[src/rtl/fifo_ram_ctrl.sv]
// FIFO controller driving an external 1-cycle registered-read dual-port RAM.
// A head/skid output buffer hides the read latency for 1 word/cycle FWFT.
module fifo_ram_ctrl #(
  parameter int DWIDTH = 16,
  parameter int AWIDTH = 4,
  parameter int DEPTH  = 16
) (
  input  logic              clk,
  input  logic              rst_n,
  input  logic              wr_valid,
  output logic              wr_ready,
  input  logic [DWIDTH-1:0] wr_data,
  output logic              rd_valid,
  input  logic              rd_ready,
  output logic [DWIDTH-1:0] rd_data,
  output logic [AWIDTH+1:0] count,
  output logic              mem_we,
  output logic [AWIDTH-1:0] mem_wa,
  output logic [DWIDTH-1:0] mem_wd,
  output logic [AWIDTH-1:0] mem_ra,
  input  logic [DWIDTH-1:0] mem_rd
);

  localparam int PW = AWIDTH + 1;
  localparam int CW = AWIDTH + 2;

  logic [AWIDTH:0]   r_wr_ptr;
  logic [AWIDTH:0]   r_rd_ptr;
  logic              r_pend;
  logic              r_head_v;
  logic              r_skid_v;
  logic [DWIDTH-1:0] r_head;
  logic [DWIDTH-1:0] r_skid;

  logic [AWIDTH:0]   w_ram_cnt;
  logic              w_push;
  logic              w_pop;
  logic              w_fetch;
  logic [1:0]        w_buf_next;
  logic              w_head_v_n;
  logic              w_skid_v_n;
  logic [DWIDTH-1:0] w_head_n;
  logic [DWIDTH-1:0] w_skid_n;

  assign w_ram_cnt = r_wr_ptr - r_rd_ptr;

  assign wr_ready = rst_n & (w_ram_cnt != PW'(DEPTH));
  assign w_push   = wr_valid & wr_ready;
  assign mem_we   = w_push;
  assign mem_wa   = r_wr_ptr[AWIDTH-1:0];
  assign mem_wd   = wr_data;
  assign mem_ra   = r_rd_ptr[AWIDTH-1:0];

  assign rd_valid = r_head_v;
  assign rd_data  = r_head;
  assign w_pop    = r_head_v & rd_ready;

  // Occupancy the buffer will have once this cycle's pop and landing settle.
  assign w_buf_next = {1'b0, r_head_v} + {1'b0, r_skid_v}
                    + {1'b0, r_pend} - {1'b0, w_pop};
  assign w_fetch = (w_ram_cnt != '0) & (w_buf_next < 2'd2);

  assign count = CW'(w_ram_cnt) + CW'(r_pend)
               + CW'(r_head_v) + CW'(r_skid_v);

  always_comb begin
    w_head_v_n = r_head_v;
    w_skid_v_n = r_skid_v;
    w_head_n   = r_head;
    w_skid_n   = r_skid;
    if (w_pop) begin
      if (r_skid_v) begin
        w_head_n   = r_skid;
        w_skid_v_n = 1'b0;
      end else begin
        w_head_v_n = 1'b0;
      end
    end
    if (r_pend) begin
      if (!w_head_v_n) begin
        w_head_n   = mem_rd;
        w_head_v_n = 1'b1;
      end else begin
        w_skid_n   = mem_rd;
        w_skid_v_n = 1'b1;
      end
    end
  end

  always_ff @(posedge clk) begin
    if (!rst_n) begin
      r_wr_ptr <= '0;
      r_rd_ptr <= '0;
      r_pend   <= 1'b0;
      r_head_v <= 1'b0;
      r_skid_v <= 1'b0;
      r_head   <= '0;
      r_skid   <= '0;
    end else begin
      if (w_push)
        r_wr_ptr <= r_wr_ptr + 1'b1;
      if (w_fetch)
        r_rd_ptr <= r_rd_ptr + 1'b1;
      r_pend   <= w_fetch;
      r_head_v <= w_head_v_n;
      r_skid_v <= w_skid_v_n;
      r_head   <= w_head_n;
      r_skid   <= w_skid_n;
    end
  end

endmodule

[config.mk]
export PLATFORM = asap7
export DESIGN_NAME = fifo_ram_ctrl
export DESIGN_NICKNAME = d
export VERILOG_FILES = /design/src/rtl/fifo_ram_ctrl.sv
export SDC_FILE = /design/constraint.sdc
export NUM_CORES = 1
export LEC_CHECK = 0
export ABC_AREA = 1
export BUFFER_PORTS_ARGS = -buffer_cell BUFx4_ASAP7_75t_R
export CORE_MARGIN = 3
export CORE_UTILIZATION = 50
export CORNER = BC
export CTS_CLUSTER_DIAMETER = 10
export DETAILED_ROUTE_END_ITERATION = 10
export GPL_TIMING_DRIVEN = 0
export PLACE_DENSITY_LB_ADDON = 0.1
export RECOVER_POWER = 25
export SLEW_MARGIN = 10
export SYNTH_ARGS = -nofsm -noshare
export SYNTH_HDL_FRONTEND = slang
export SYNTH_SLANG_ARGS = --single-unit
export TNS_END_PERCENT = 20
[constraint.sdc]
# times in ps, capacitances in fF
create_clock -name clk -period 530 [get_ports clk]
set_clock_uncertainty 15 [all_clocks]
set_input_delay 26.5 -clock clk [delete_from_list [all_inputs] [get_ports clk]]
set_output_delay 26.5 -clock clk [all_outputs]
set_load 1 [all_outputs]
[asap7_excerpts/config.mk]
# From asap7/config.mk (excerpt)
# The design's config.mk overrides what is set with ?=.
export DONT_USE_CELLS          = *x1p*_ASAP7* *xp*_ASAP7*
export DONT_USE_CELLS          += SDF* ICG*
export PLACE_DENSITY ?= 0.60
export MIN_ROUTING_LAYER       ?= M2
export MIN_CLK_ROUTING_LAYER   ?= M4
export MAX_ROUTING_LAYER       ?= M7
[asap7_excerpts/tech.lef]
# From asap7/lef/asap7_tech_1x_201209.lef (excerpt)
LAYER M1
  TYPE ROUTING ;
  DIRECTION VERTICAL ;
  PITCH 0.036 ;
  WIDTH 0.018 ;
END M1
LAYER M2
  TYPE ROUTING ;
  DIRECTION HORIZONTAL ;
  WIDTH 0.018 ;
  PITCH 0.045 0.036 ;
END M2
LAYER M3
  TYPE ROUTING ;
  DIRECTION VERTICAL ;
  PITCH 0.036 ;
  WIDTH 0.018 ;
END M3
LAYER M4
  TYPE ROUTING ;
  DIRECTION HORIZONTAL ;
  PITCH 0.048 ;
  WIDTH 0.024 ;
END M4
LAYER M5
  TYPE ROUTING ;
  DIRECTION VERTICAL ;
  PITCH 0.048 ;
  WIDTH 0.024 ;
END M5
LAYER M6
  TYPE ROUTING ;
  DIRECTION HORIZONTAL ;
  PITCH 0.064 ;
  WIDTH 0.032 ;
END M6
LAYER M7
  TYPE ROUTING ;
  DIRECTION VERTICAL ;
  PITCH 0.064 ;
  WIDTH 0.032 ;
  TYPE ROUTING ;
  DIRECTION VERTICAL ;
END M7
# From asap7/lef/asap7sc7p5t_28_R_1x_220121a.lef (excerpt)
SITE asap7sc7p5t
  CLASS CORE ;
  SIZE 0.054 BY 0.270 ;
END asap7sc7p5t
[asap7_excerpts/setRC.tcl]
# From asap7/setRC.tcl (excerpt)
# kohm/um and fF/um, for estimates until the routed wires are extracted.
set_layer_rc -layer M2 -resistance 4.62311E-02 -capacitance 1.84542E-01
set_layer_rc -layer M3 -resistance 3.63251E-02 -capacitance 1.53955E-01
set_layer_rc -layer M4 -resistance 2.03083E-02 -capacitance 1.89434E-01
set_layer_rc -layer M5 -resistance 1.93005E-02 -capacitance 1.71593E-01
set_layer_rc -layer M6 -resistance 1.18619E-02 -capacitance 1.76146E-01
set_layer_rc -layer M7 -resistance 1.25311E-02 -capacitance 1.47030E-01
set_wire_rc -signal -resistance 3.23151E-02 -capacitance 1.73323E-01
set_wire_rc -clock -resistance 5.13971E-02 -capacitance 1.44549E-01
[asap7_excerpts/cells.lib]
/* An excerpt, not the whole library; the values are those that the flow read. Cells: for some kinds
   of gate, the type with the most total area after synthesis (run 1). It also covers part of the
   worst setup path after synthesis (run 1). Delay tables are given for some arcs of that path, cut
   to the rows and columns near its slews and loads. Of an arc's conditions, only those that set its
   delay on the path are kept. Further tables are examples, with their first few index points only.
   Units and nominal conditions, the same in each file, are given once. Everything else is left out.
   */
/* asap7/lib/NLDM/asap7sc7p5t_AO_RVT_FF_nldm_211120.lib.gz */
library (asap7sc7p5t_AO_RVT_FF_nldm_211120) {
  delay_model : table_lookup;
  capacitive_load_unit (1,ff);
  leakage_power_unit : "1pW";
  time_unit : "1ps";
  voltage_unit : "1V";
  nom_temperature : 0;
  nom_voltage : 0.77;
  operating_conditions (PVT_0P77V_0C) {
    process : 1;
    temperature : 0;
    voltage : 0.77;
  }
  cell (AO22x1_ASAP7_75t_R) {
    area : 0.13122;
    leakage_power () {
      value : 71.8776;
    }
    pin (Y) {
      direction : output;
      function : "(A1 * A2) + (B1 * B2)";
      max_capacitance : 46.08;
    }
    pin (A1) {
      direction : input;
      capacitance : 0.415121;
    }
    pin (A2) {
      direction : input;
      capacitance : 0.451093;
    }
    pin (B1) {
      direction : input;
      capacitance : 0.439486;
    }
    pin (B2) {
      direction : input;
      capacitance : 0.466129;
    }
  }
}
/* asap7/lib/NLDM/asap7sc7p5t_INVBUF_RVT_FF_nldm_220122.lib.gz */
library (asap7sc7p5t_INVBUF_RVT_FF_nldm_211120) {
  lu_table_template (delay_template_7x7_x1) {
    variable_1 : input_net_transition;
    variable_2 : total_output_net_capacitance;
  }
  cell (BUFx2_ASAP7_75t_R) {
    area : 0.0729;
    leakage_power () {
      value : 86.9786;
    }
    pin (Y) {
      direction : output;
      function : "A";
      max_capacitance : 92.16;
    }
    pin (A) {
      direction : input;
      capacitance : 0.577042;
    }
  }
  cell (BUFx6f_ASAP7_75t_R) {
    area : 0.1458;
    pin (Y) {
      direction : output;
      function : "A";
      max_capacitance : 184.32;
      timing () {
        related_pin : "A";
        timing_sense : positive_unate;
        timing_type : combinational;
        cell_fall (delay_template_7x7_x1) {
          index_1 ("10, 20");
          index_2 ("2.88, 5.76, 11.52, 23.04");
          values ( \
            "13.3651, 14.9841, 17.745, 22.5971", \
            "16.4406, 18.0847, 20.795, 25.6444" \
          );
        }
      }
    }
    pin (A) {
      direction : input;
      capacitance : 1.33316;
    }
  }
}
/* asap7/lib/NLDM/asap7sc7p5t_OA_RVT_FF_nldm_211120.lib.gz */
library (asap7sc7p5t_OA_RVT_FF_nldm_211120) {
  power_lut_template (power_template_7x7_x1) {
    variable_1 : input_transition_time;
    variable_2 : total_output_net_capacitance;
  }
  cell (OA21x2_ASAP7_75t_R) {
    area : 0.10206;
    leakage_power () {
      value : 118.393;
    }
    pin (Y) {
      direction : output;
      function : "(A1 * B) + (A2 * B)";
      max_capacitance : 92.16;
      internal_power () {
        related_pin : "B";
        when : "(!A1 * A2)";
        rise_power (power_template_7x7_x1) {
          index_1 ("5, 10, 20");
          index_2 ("1.44, 2.88");
          values ( \
            "0.2211, 0.231332", \
            "0.215092, 0.224645", \
            "0.210249, 0.217085" \
          );
        }
      }
    }
    pin (A1) {
      direction : input;
      capacitance : 0.618357;
    }
    pin (A2) {
      direction : input;
      capacitance : 0.64849;
    }
    pin (B) {
      direction : input;
      capacitance : 0.636321;
    }
  }
}
/* asap7/lib/NLDM/asap7sc7p5t_SIMPLE_RVT_FF_nldm_211120.lib.gz */
library (asap7sc7p5t_SIMPLE_RVT_FF_nldm_250407) {
  lu_table_template (delay_template_7x7) {
    variable_1 : input_net_transition;
    variable_2 : total_output_net_capacitance;
  }
  cell (FAx1_ASAP7_75t_R) {
    area : 0.20412;
    pin (CON) {
      direction : output;
      function : "(!A * !B) + (!A * !CI) + (!B * !CI)";
      max_capacitance : 46.08;
    }
    pin (SN) {
      direction : output;
      function : "(A * B * !CI) + (A * !B * CI) + (!A * B * CI) + (!A * !B * !CI)";
      max_capacitance : 46.08;
      timing () {
        related_pin : "CON";
        timing_sense : negative_unate;
        timing_type : combinational_fall;
        when : "(A * B * !CI)";
        cell_fall (delay_template_7x7) {
          index_1 ("20, 40, 80");
          index_2 ("1.44, 2.88");
          values ( \
            "13.9784, 18.8342", \
            "17.8343, 24.2401", \
            "22.5335, 31.1232" \
          );
        }
      }
    }
    pin (A) {
      direction : input;
      capacitance : 2.04328;
    }
    pin (B) {
      direction : input;
      capacitance : 2.24198;
    }
    pin (CI) {
      direction : input;
      capacitance : 1.65129;
    }
  }
  cell (NOR2x1_ASAP7_75t_R) {
    area : 0.08748;
    cell_leakage_power : 45.8729;
    leakage_power () {
      value : 45.8729;
    }
    pin (Y) {
      direction : output;
      function : "(!A * !B)";
      max_capacitance : 46.08;
      timing () {
        related_pin : "A";
        timing_sense : negative_unate;
        timing_type : combinational;
        cell_fall (delay_template_7x7) {
          index_1 ("40, 80, 160");
          index_2 ("0.72, 1.44, 2.88, 5.76");
          values ( \
            "13.8616, 16.8677, 21.8466, 29.9675", \
            "18.0619, 21.9238, 28.4973, 39.1519", \
            "23.8376, 28.8276, 37.3514, 51.4132" \
          );
        }
      }
    }
    pin (A) {
      direction : input;
      capacitance : 1.08944;
    }
    pin (B) {
      direction : input;
      capacitance : 1.10419;
    }
  }
  cell (XOR2x2_ASAP7_75t_R) {
    area : 0.16038;
    pin (Y) {
      direction : output;
      function : "(A * !B) + (!A * B)";
      max_capacitance : 92.16;
      timing () {
        related_pin : "A";
        timing_sense : non_unate;
        timing_type : combinational;
        cell_rise (delay_template_7x7) {
          index_1 ("20, 40, 80");
          index_2 ("1.44, 2.88");
          values ( \
            "27.5547, 30.1879", \
            "31.3886, 34.001", \
            "37.0121, 39.6316" \
          );
        }
      }
    }
    pin (A) {
      direction : input;
      capacitance : 0.995826;
    }
    pin (B) {
      direction : input;
      capacitance : 1.08174;
    }
  }
}
/* asap7/lib/NLDM/asap7sc7p5t_SEQ_RVT_FF_nldm_220123.lib */
library (asap7sc7p5t_SEQ_RVT_FF_nldm_220123) {
  power_lut_template (passive_power_template_7x1) {
    variable_1 : input_transition_time;
  }
  cell (DFFHQNx1_ASAP7_75t_R) {
    area : 0.2916;
    leakage_power () {
      value : 150.698;
    }
    pin (QN) {
      direction : output;
      function : "IQN";
      max_capacitance : 46.08;
    }
    pin (CLK) {
      direction : input;
      capacitance : 0.52201;
      internal_power () {
        when : "(!D * !QN)";
        fall_power (passive_power_template_7x1) {
          index_1 ("5, 10, 20");
          values ( \
            "0.729938, 0.724046, 0.718802" \
          );
        }
      }
    }
    pin (D) {
      direction : input;
      capacitance : 0.62135;
    }
    ff (IQN,IQNN) {
      clocked_on : "CLK";
      next_state : "!D";
    }
  }
}
# Word level (Yosys, flattened, before mapping)
# Index checks and enable logic that the tools add are counted.
# classes
bitwise_logic,4
reduce_logical,2
n_eq_ne,1
n_mux,10
n_addsub,9
magnitude_cmp,1
# ops
op,n
$mux W16,4
$add A6 B1 Y6,2
$add A5 B1 Y5 const B,2
$add A5 B1 Y6,1
$mux W1,6
$ne A5 B5 Y1 const B,1
$reduce_bool A5 Y1,1
$sub A5 B5 Y5,1
$and A1 B1 Y1,4
$add A1 B1 Y2,1
$add A2 B1 Y2,1
$lt A2 B2 Y1 const B,1
$reduce_and A2 Y1,1
$sub A2 B1 Y2,1
# word_totals
output_inout_bits,49
elab_cells,34
ff_bits,45
in_bits,36

# Longest topological paths before layout
# Gate-level depths: netlist (run 1).
# logic_depth
ltp_word,5
ltp_mapped,11
mapped_depth_nobuf,10

# Worst setup path after synthesis (run 1)
# Ideal clock, no wire load.
# synth_path
path_kind,register to output
startpoint,register r_wr_ptr[0]
endpoint,output count[4]
slack_ps,265.2
t_required_ps,488.5
t_arrival_ps,223.3
stages_incl_launch_ff,9
n_path_buf,1
path_cell_list,DFFHQNx1 > BUFx6f > XNOR2x1 > FAx1 > AND2x2 > FAx1 > NOR2x1 > NAND2x1 > XOR2x2
# synth_between
elab_chain_len,4
# synth_lines
item,line_no,rtl
from (decl),27,logic [AWIDTH:0] r_wr_ptr;
from (signal assigned),101,r_wr_ptr <= r_wr_ptr + 1'b1;
$sub A5 B5 Y5,45,assign w_ram_cnt = r_wr_ptr - r_rd_ptr;
$add A5 B1 Y6,63,assign count = CW'(w_ram_cnt) + CW'(r_pend)
$add A6 B1 Y6 (2 in series),64,+ CW'(r_head_v) + CW'(r_skid_v);
to (decl),16,"output logic [AWIDTH+1:0] count,"
# Every way passes these cells.

# Worst setup path in the final report (run 1)
# Same ends and word-level chain as after synthesis.

# Use of the excerpt's cells after synthesis (run 1)
# synth_cells_by_type
cell_type,n,area_um2
DFFHQNx1,45,13.122
OA21x2,34,3.470
BUFx2,34,2.479
NOR2x1,25,2.187
AO22x1,16,2.100
XOR2x2,12,1.925
FAx1,3,0.612
BUFx6f,4,0.583
other types (20),154,13.151
total,327,39.628

# Slew, load and delay along the worst setup path after synthesis (run 1)
# Ideal clock, no wire load.
# synth_launch
path_kind,register to output
launch_clk_at_ps,0.0
# synth_arcs
cell_type,pins,edges,input_transition_ps,fanout,load_cap_fF,cell_delay_ps
DFFHQNx1,CLK to QN,rise to fall,0.0,1,1.33,33.7
BUFx6f,A to Y,fall to fall,16.7,7,9.21,18.7
XNOR2x1,B to Y,fall to fall,11.4,2,2.97,20.0
FAx1,CI to CON,fall to rise,18.7,1,2.04,24.7
FAx1,CON to SN,rise to fall,41.5,2,1.50,18.3
AND2x2,B to Y,fall to fall,33.3,1,1.65,22.3
FAx1,CI to CON,fall to rise,8.5,2,2.13,22.0
NOR2x1,A to Y,rise to fall,44.3,2,2.12,19.8
NAND2x1,A to Y,fall to rise,22.6,2,2.02,17.0
XOR2x2,A to Y,rise to rise,20.2,1,1.00,26.8
# synth_path_end
t_arrival_ps,223.3
t_required_ps,488.5
slack_ps,265.2

==> run metrics, run 1 <==
Yosys reg bits 45; maximum VDD drop ~2.8 mV; worst rel slew slack 82.4%; Leak 33.8 nW; Final Critical Period 346 ps; first-pass GRT wire length 1.49 mm; CTS Buf Count 5; post-synthesis net count approximately 370; number of global-route vias before repair about 2900; worst skew pair latency between 40 and 50 ps; DR DRC count 0; Area growth syn-to-layout 30.8%; hpwl dp 785 um; Worst-Margin Slew 56.3 ps; Worst Hold Class input pin to flop; GRT overflow 0; Via Count ~2900; final RePlAce weighted congestion roughly 0.53; Core Util, Final approximately two thirds; net count reported at finish between 400 and 500; Worst setup SP type flop; crit path max fanout 7; vias per inst between 5 and 6; drt pass-1 iters 4; fill count around 430; Die Span Y between 10 and 15 um; DP Cell Count about 460; Hold Startpoint rst_n; Non-Filler Instances roughly 500; post-CTS sizing 0; post-synthesis cell type count 28; Initial Util about half; fraction of the cycle the final worst path needs 65.3%; Hold Path Depth 3; Initial DRC Count 34; die width roughly 15 um; power per cell area approximately 12000 nW/um^2; worst setup path class flop to primary output; setup repair bufs after CTS 0; Reg clk slew, reported paths between 30 and 40 ps; Total Die Area roughly 220 um^2; reg-to-reg setup timing slack approximately 270 ps; Port Buffers between 60 and 70; max-slew violation count 0; H-tree levels 2; ranking of synthesized cells by area DFFHQNx1 (33%), OA21x2 (8.8%), BUFx2 (6.3%); Core ar. 76.5 um^2; # IOs 85; Post-Route WL a little under 1 mm; Worst Path Required roughly 490 ps; post-synthesis sequential area ratio 33.1%; final hold violation count 0; Root Driver BUFx2; leading area contributor after synthesis DFFHQNx1; worst reg2reg path endpoint r_rd_ptr[2]$_SDFFE_PN0P_; number of cell rows 32; DR WL/cell approximately 1.9 um; status completed; Syn Area/Cell 0.121 um^2; synthesis warning total 1; Post-CTS Hold Fix Bufs 33; post-synth top area share between 30 and 40%; TritonCTS clock tree done; largest net degree at the start of global routing 14; max cap viols 0; r2r worst-path depth 11; Post-DRT Antenna Nets 0; RSZ-0062 raised after global routing no; CP arrival around 300 ps; Post-Synthesis Cells roughly 330; fmax around 2.9 GHz; diodes inserted 0; crit end category primary output; reg-to-reg startpoint r_wr_ptr[0]$_SDFFE_PN0P_; WHS Endpoint r_rd_ptr[3]$_SDFFE_PN0P_; Post-Route Setup TNS 0 ps; CTS max path bufs 2; CTS sink cnt 45; final setup vio count 0; Post-Syn Area about 40 um^2; share of cells above drive strength 1 between 50% and 60%; gr usage total 5.21%
[metrics by stage]
step	cell area (um^2)	hold slack, ps	total power, W	setup slack [ps]
after floorplan	39.6	17.1	0.000440	265
after global placement	48.3	34.5	0.000532	238
after detailed placement	48.3	34.7	0.000534	235
after CTS	51.7	0.210	0.000622	184
after global routing	51.8	2.57	0.000641	169
final	51.8	1.22	0.000618	184
[sequential cells by signal, summed over array words and instances, names as in the netlist]
signal    cells
r_pend        1
r_rd_ptr      5
r_skid       16
r_skid_v      1
r_wr_ptr      5
rd_data      16
rd_valid      1
[worst max-delay path: stages, from the launching register on]
cell,delay [ps]
DFFHQNx1,42
BUFx6f,19
XNOR2x1,22
FAx1,46
AND2x2,24
FAx1,25
NOR2x1,22
NAND2x1,18
XOR2x2,26
BUFx4,17
[logic make-up after synthesis]
family | count (synthesis) | synth area share (%)
AND/OR/NAND/NOR | 76 | 18.2
buffers and inverters | 93 | 14.6
flip-flops | 45 | 33.1
AO/OA/AOI/OAI | 91 | 24.9
XOR/XNOR | 18 | 7.32
adder cells (fa/ha/maj) | 4 | 1.88
[per-layer routing]
metal,up-vias,routed length [um],global-route usage (%)
M2,1515,375,10.5
M7,-,0,0
M3,146,397,9.06
M4,47,128,3.86
M5,0,61,2.25
M1,1214,-,-
M6,0,0,0
[cells in the final DEF, fill, tap and decap left out, drive strengths merged, types with 3 or more instances in the layout]
master and n:
NAND2 22, NOR2 28, FA 3, NOR3 3, OAI21 12, INV 54
AO21 17, OA21 34, AOI21 12, XOR2 12, AO22 16, DFFHQN 45
AND2 20, XNOR2 6, BUF 149
[where the power goes]
part           internal, W  switching, W  total [W]
clock            0.0000428     0.0000433  0.0000861
sequential        0.000164     0.0000122   0.000176
combinational     0.000186      0.000170   0.000356
[worst max-delay path by stage]
stage                              from        to  slack (ps)  depth (start not counted)
5_1_grt        r_rd_ptr[0]$_SDFFE_PN0P_  count[4]         169                          9
6_report       r_wr_ptr[0]$_SDFFE_PN0P_  count[4]         184                          9
2_1_floorplan  r_wr_ptr[0]$_SDFFE_PN0P_  count[4]         265                          8
3_5_place_dp   r_wr_ptr[0]$_SDFFE_PN0P_  count[4]         235                          9
4_1_cts        r_wr_ptr[0]$_SDFFE_PN0P_  count[4]         184                          9
3_3_place_gp   r_wr_ptr[0]$_SDFFE_PN0P_  count[4]         238                          9
[Yosys cell counts]
cell	n
NAND2x1	21
NOR3x1	3
INVx3	2
BUFx3	1
XNOR2x2	5
NAND2x2	1
BUFx2	34
OAI21x1	12
XNOR2x1	1
AO21x1	17
INVx5	1
OA21x2	34
AND3x1	1
XOR2x2	12
INVx1	43
NOR2x1	25
MAJx2	1
NOR2x2	3
FAx1	3
AOI21x1	12
INVx4	2
OR5x1	1
AO22x1	16
AND2x2	20
NAND3x1	1
INVx2	6
BUFx6f	4
DFFHQNx1	45
[cell type report]
cell class	instances	area (um^2)	area share [%]
Clock buffer	8	0.948	1.83
Multi-Input combinational cell	189	20.7	39.9
Inverter	54	2.65	5.12
Timing Repair Buffer	102	9.39	18.1
Sequential cell	45	13.1	25.3
Tap cell	64	1.87	3.60
Buffer	39	3.15	6.08
(Power assumes the default switching activity.)
==> run 2, diff against run 1 <==
clock period = 340 ps   (was 530 ps; I/O delays follow)
==> run 2 against run 1 <==
Net effect: non-clock buffer count is 7 higher; hold slack better by 1.3 ps; via count rose by 1.6%; first-iteration DRC count rose by 29%; global-route usage is essentially flat; worst setup slack worse by 170 ps; total power up 58%; combinational power rose by 60%; sequential cell count unchanged; sequential share of layout area fell by 0.27 points.
==> run metrics, run 2 (same netlist as run 1, synthesis figures left out) <==
drt pass-1 iters 4 (unchanged); Initial Util 51.8% (unchanged); gr usage total 5.26% (was 5.21%); net count reported at finish 482 (was 475); Die Span Y 14.9 um (unchanged); Place WS 54.1 ps (was 235 ps); M4 Routed Length 128 um (unchanged); DR DRC count 0 (unchanged); Via Count 2969 (was 2922); crit-path max cell delay 45 ps (was 46 ps); Initial DRC Count 44 (was 34); Worst Setup Slack, final 9.92 ps (was 184 ps); CTS max path bufs 2 (unchanged); fraction of the cycle the final worst path needs between 90% and 100%; crit end category primary output (unchanged); most common cell after layout, fill and taps aside BUFx2 (unchanged); number of global-route vias before repair 2898 (was 2883); H-tree levels 2 (unchanged); worst setup path class flop to primary output (unchanged); hpwl dp 785 um (unchanged); CTS Buf Count 5 (unchanged); Final Critical Period 330 ps; maximum VDD drop 4.24 mV (was 2.77 mV); Leak 34.2 nW (was 33.8 nW); die width 14.9 um (unchanged); Root Driver BUFx2 (unchanged); Worst setup SP type flop (unchanged); diodes inserted 0 (unchanged); power per cell area 18700 nW/um^2 (was 11900 nW/um^2); first-pass GRT wire length 1.51 mm (was 1.49 mm); M3 routed WL 408 um (was 397 um); TritonCTS clock tree done (unchanged); Worst Path Required 308 ps (was 489 ps); share of cells above drive strength 1 54.7% (was 54.0%); critical path, cell by cell BUFx6f > XNOR2x1 > FAx1 > AND2x2 > FAx1 > NOR2x1 > NAND2x1 > XOR2x2 > BUFx4 (unchanged); worst rel slew slack 82.4% (about the same); Worst path slowest cell FAx1 (unchanged); fmax 3.03 GHz; max cap viols 0 (unchanged); number of cell rows 32 (unchanged); most frequent cells in the layout BUFx2 (80), BUFx4 (67), DFFHQNx1 (45), INVx1 (43), OA21x2 (34) (was BUFx2 (76), BUFx4 (67), DFFHQNx1 (45), INVx1 (43), OA21x2 (34)); Crit path top cell by count FAx1 (unchanged); largest net degree at the start of global routing 14 (unchanged); Post-Route WL 977 um (was 963 um); crit path max fanout 7 (unchanged); Worst-Margin Slew 56.4 ps (was 56.3 ps); Core ar. 76.5 um^2 (unchanged); DR WL/cell 1.92 um (about the same); final hold violation count 0 (unchanged); vias per inst 5.84 (was 5.83); CTS sink cnt 45 (unchanged); post-CTS sizing 0 (unchanged); WL M2 382 um (was 375 um); Total Die Area 222 um^2 (unchanged); worst skew pair latency 41 ps (about the same); Port Buffers 67 (unchanged); final setup vio count 0 (unchanged); Post-DRT Antenna Nets 0 (unchanged); status completed (unchanged); fill count 420 (was 429); final RePlAce weighted congestion 0.534 (unchanged); GRT overflow 0 (unchanged); Reg clk slew, reported paths 30 ps (was 32 ps); Area growth syn-to-layout 32.2% (was 30.8%); post-layout total power 0.000979 W (was 0.000618 W); # IOs 85 (unchanged); max-slew violation count 0 (unchanged); Worst Hold Class input pin to flop (unchanged); CP arrival 298 ps (was 305 ps)
## run 2: final timing paths
check	startpoint	to	slack [ps]	cells past startpoint
setup / recovery	r_wr_ptr[0]$_SDFFE_PN0P_	count[4]	10	9
hold / removal	wr_valid	r_wr_ptr[3]$_SDFFE_PN0P_	3	5
setup reg to reg	r_wr_ptr[0]$_SDFFE_PN0P_	r_rd_ptr[3]$_SDFFE_PN0P_	76	11
hold reg to reg	r_wr_ptr[4]$_SDFFE_PN0P_	r_wr_ptr[4]$_SDFFE_PN0P_	39	3
## run 2: cell type report
type	instances	area [um^2]	share of cell area, %
multi-input combinational	189	20.7	39.5
sequential	45	13.1	25.0
timing repair buffer	109	9.94	19.0
buffer	39	3.15	6.01
inverter	54	2.65	5.07
tap	64	1.87	3.56
clock buffer	8	0.948	1.81
## run 2: critical path, delay by kind of cell (launching register included)
kind	cells	cell delay, ps
xor gates and xnor gates	2	49
DFF	1	42
adders and majority gates	2	69
and+or+nand+nor	3	58
buffers and inverters	2	36
## run 2: what timing repair did
item                                   CTS  global route
endpoints found under the hold margin   29             1
hold buffers                            38             1
setup buffers                            0             3
setup endpoints to repair                0             1
## run 2: per-layer routing
metal | global-route usage [%] | up-vias | part of all wire, %
M5 | 2.08 | 0 | 5.8
M7 | 0 | - | 0
M4 | 3.86 | 45 | 13
M3 | 9.16 | 151 | 42
M1 | - | 1228 | -
M6 | 0 | 0 | 0
M2 | 10.8 | 1545 | 39
## run 2: metrics by stage
step | hold slack [ps] | setup TNS (ps) | instance area, um^2 | cells | util [%]
global placement | 25.0 | 0 | 48.3 | 458 | 63.2
global route | 0.292 | -1.61 | 52.4 | 508 | 68.5
detailed placement | 25.2 | 0 | 48.3 | 458 | 63.2
finish | 2.55 | 0 | 52.4 | 508 | 68.5
floorplan | 7.57 | 0 | 39.6 | 327 | -
CTS | 1.40 | 0 | 52.1 | 504 | 68.0
## run 2: report_power, final
group / internal [W] / leakage (nW) / switching [W]
clock: 0.0000666 / 0.761 / 0.0000671
sequential: 0.000256 / 7.33 / 0.0000189
combinational: 0.000302 / 26.1 / 0.000268
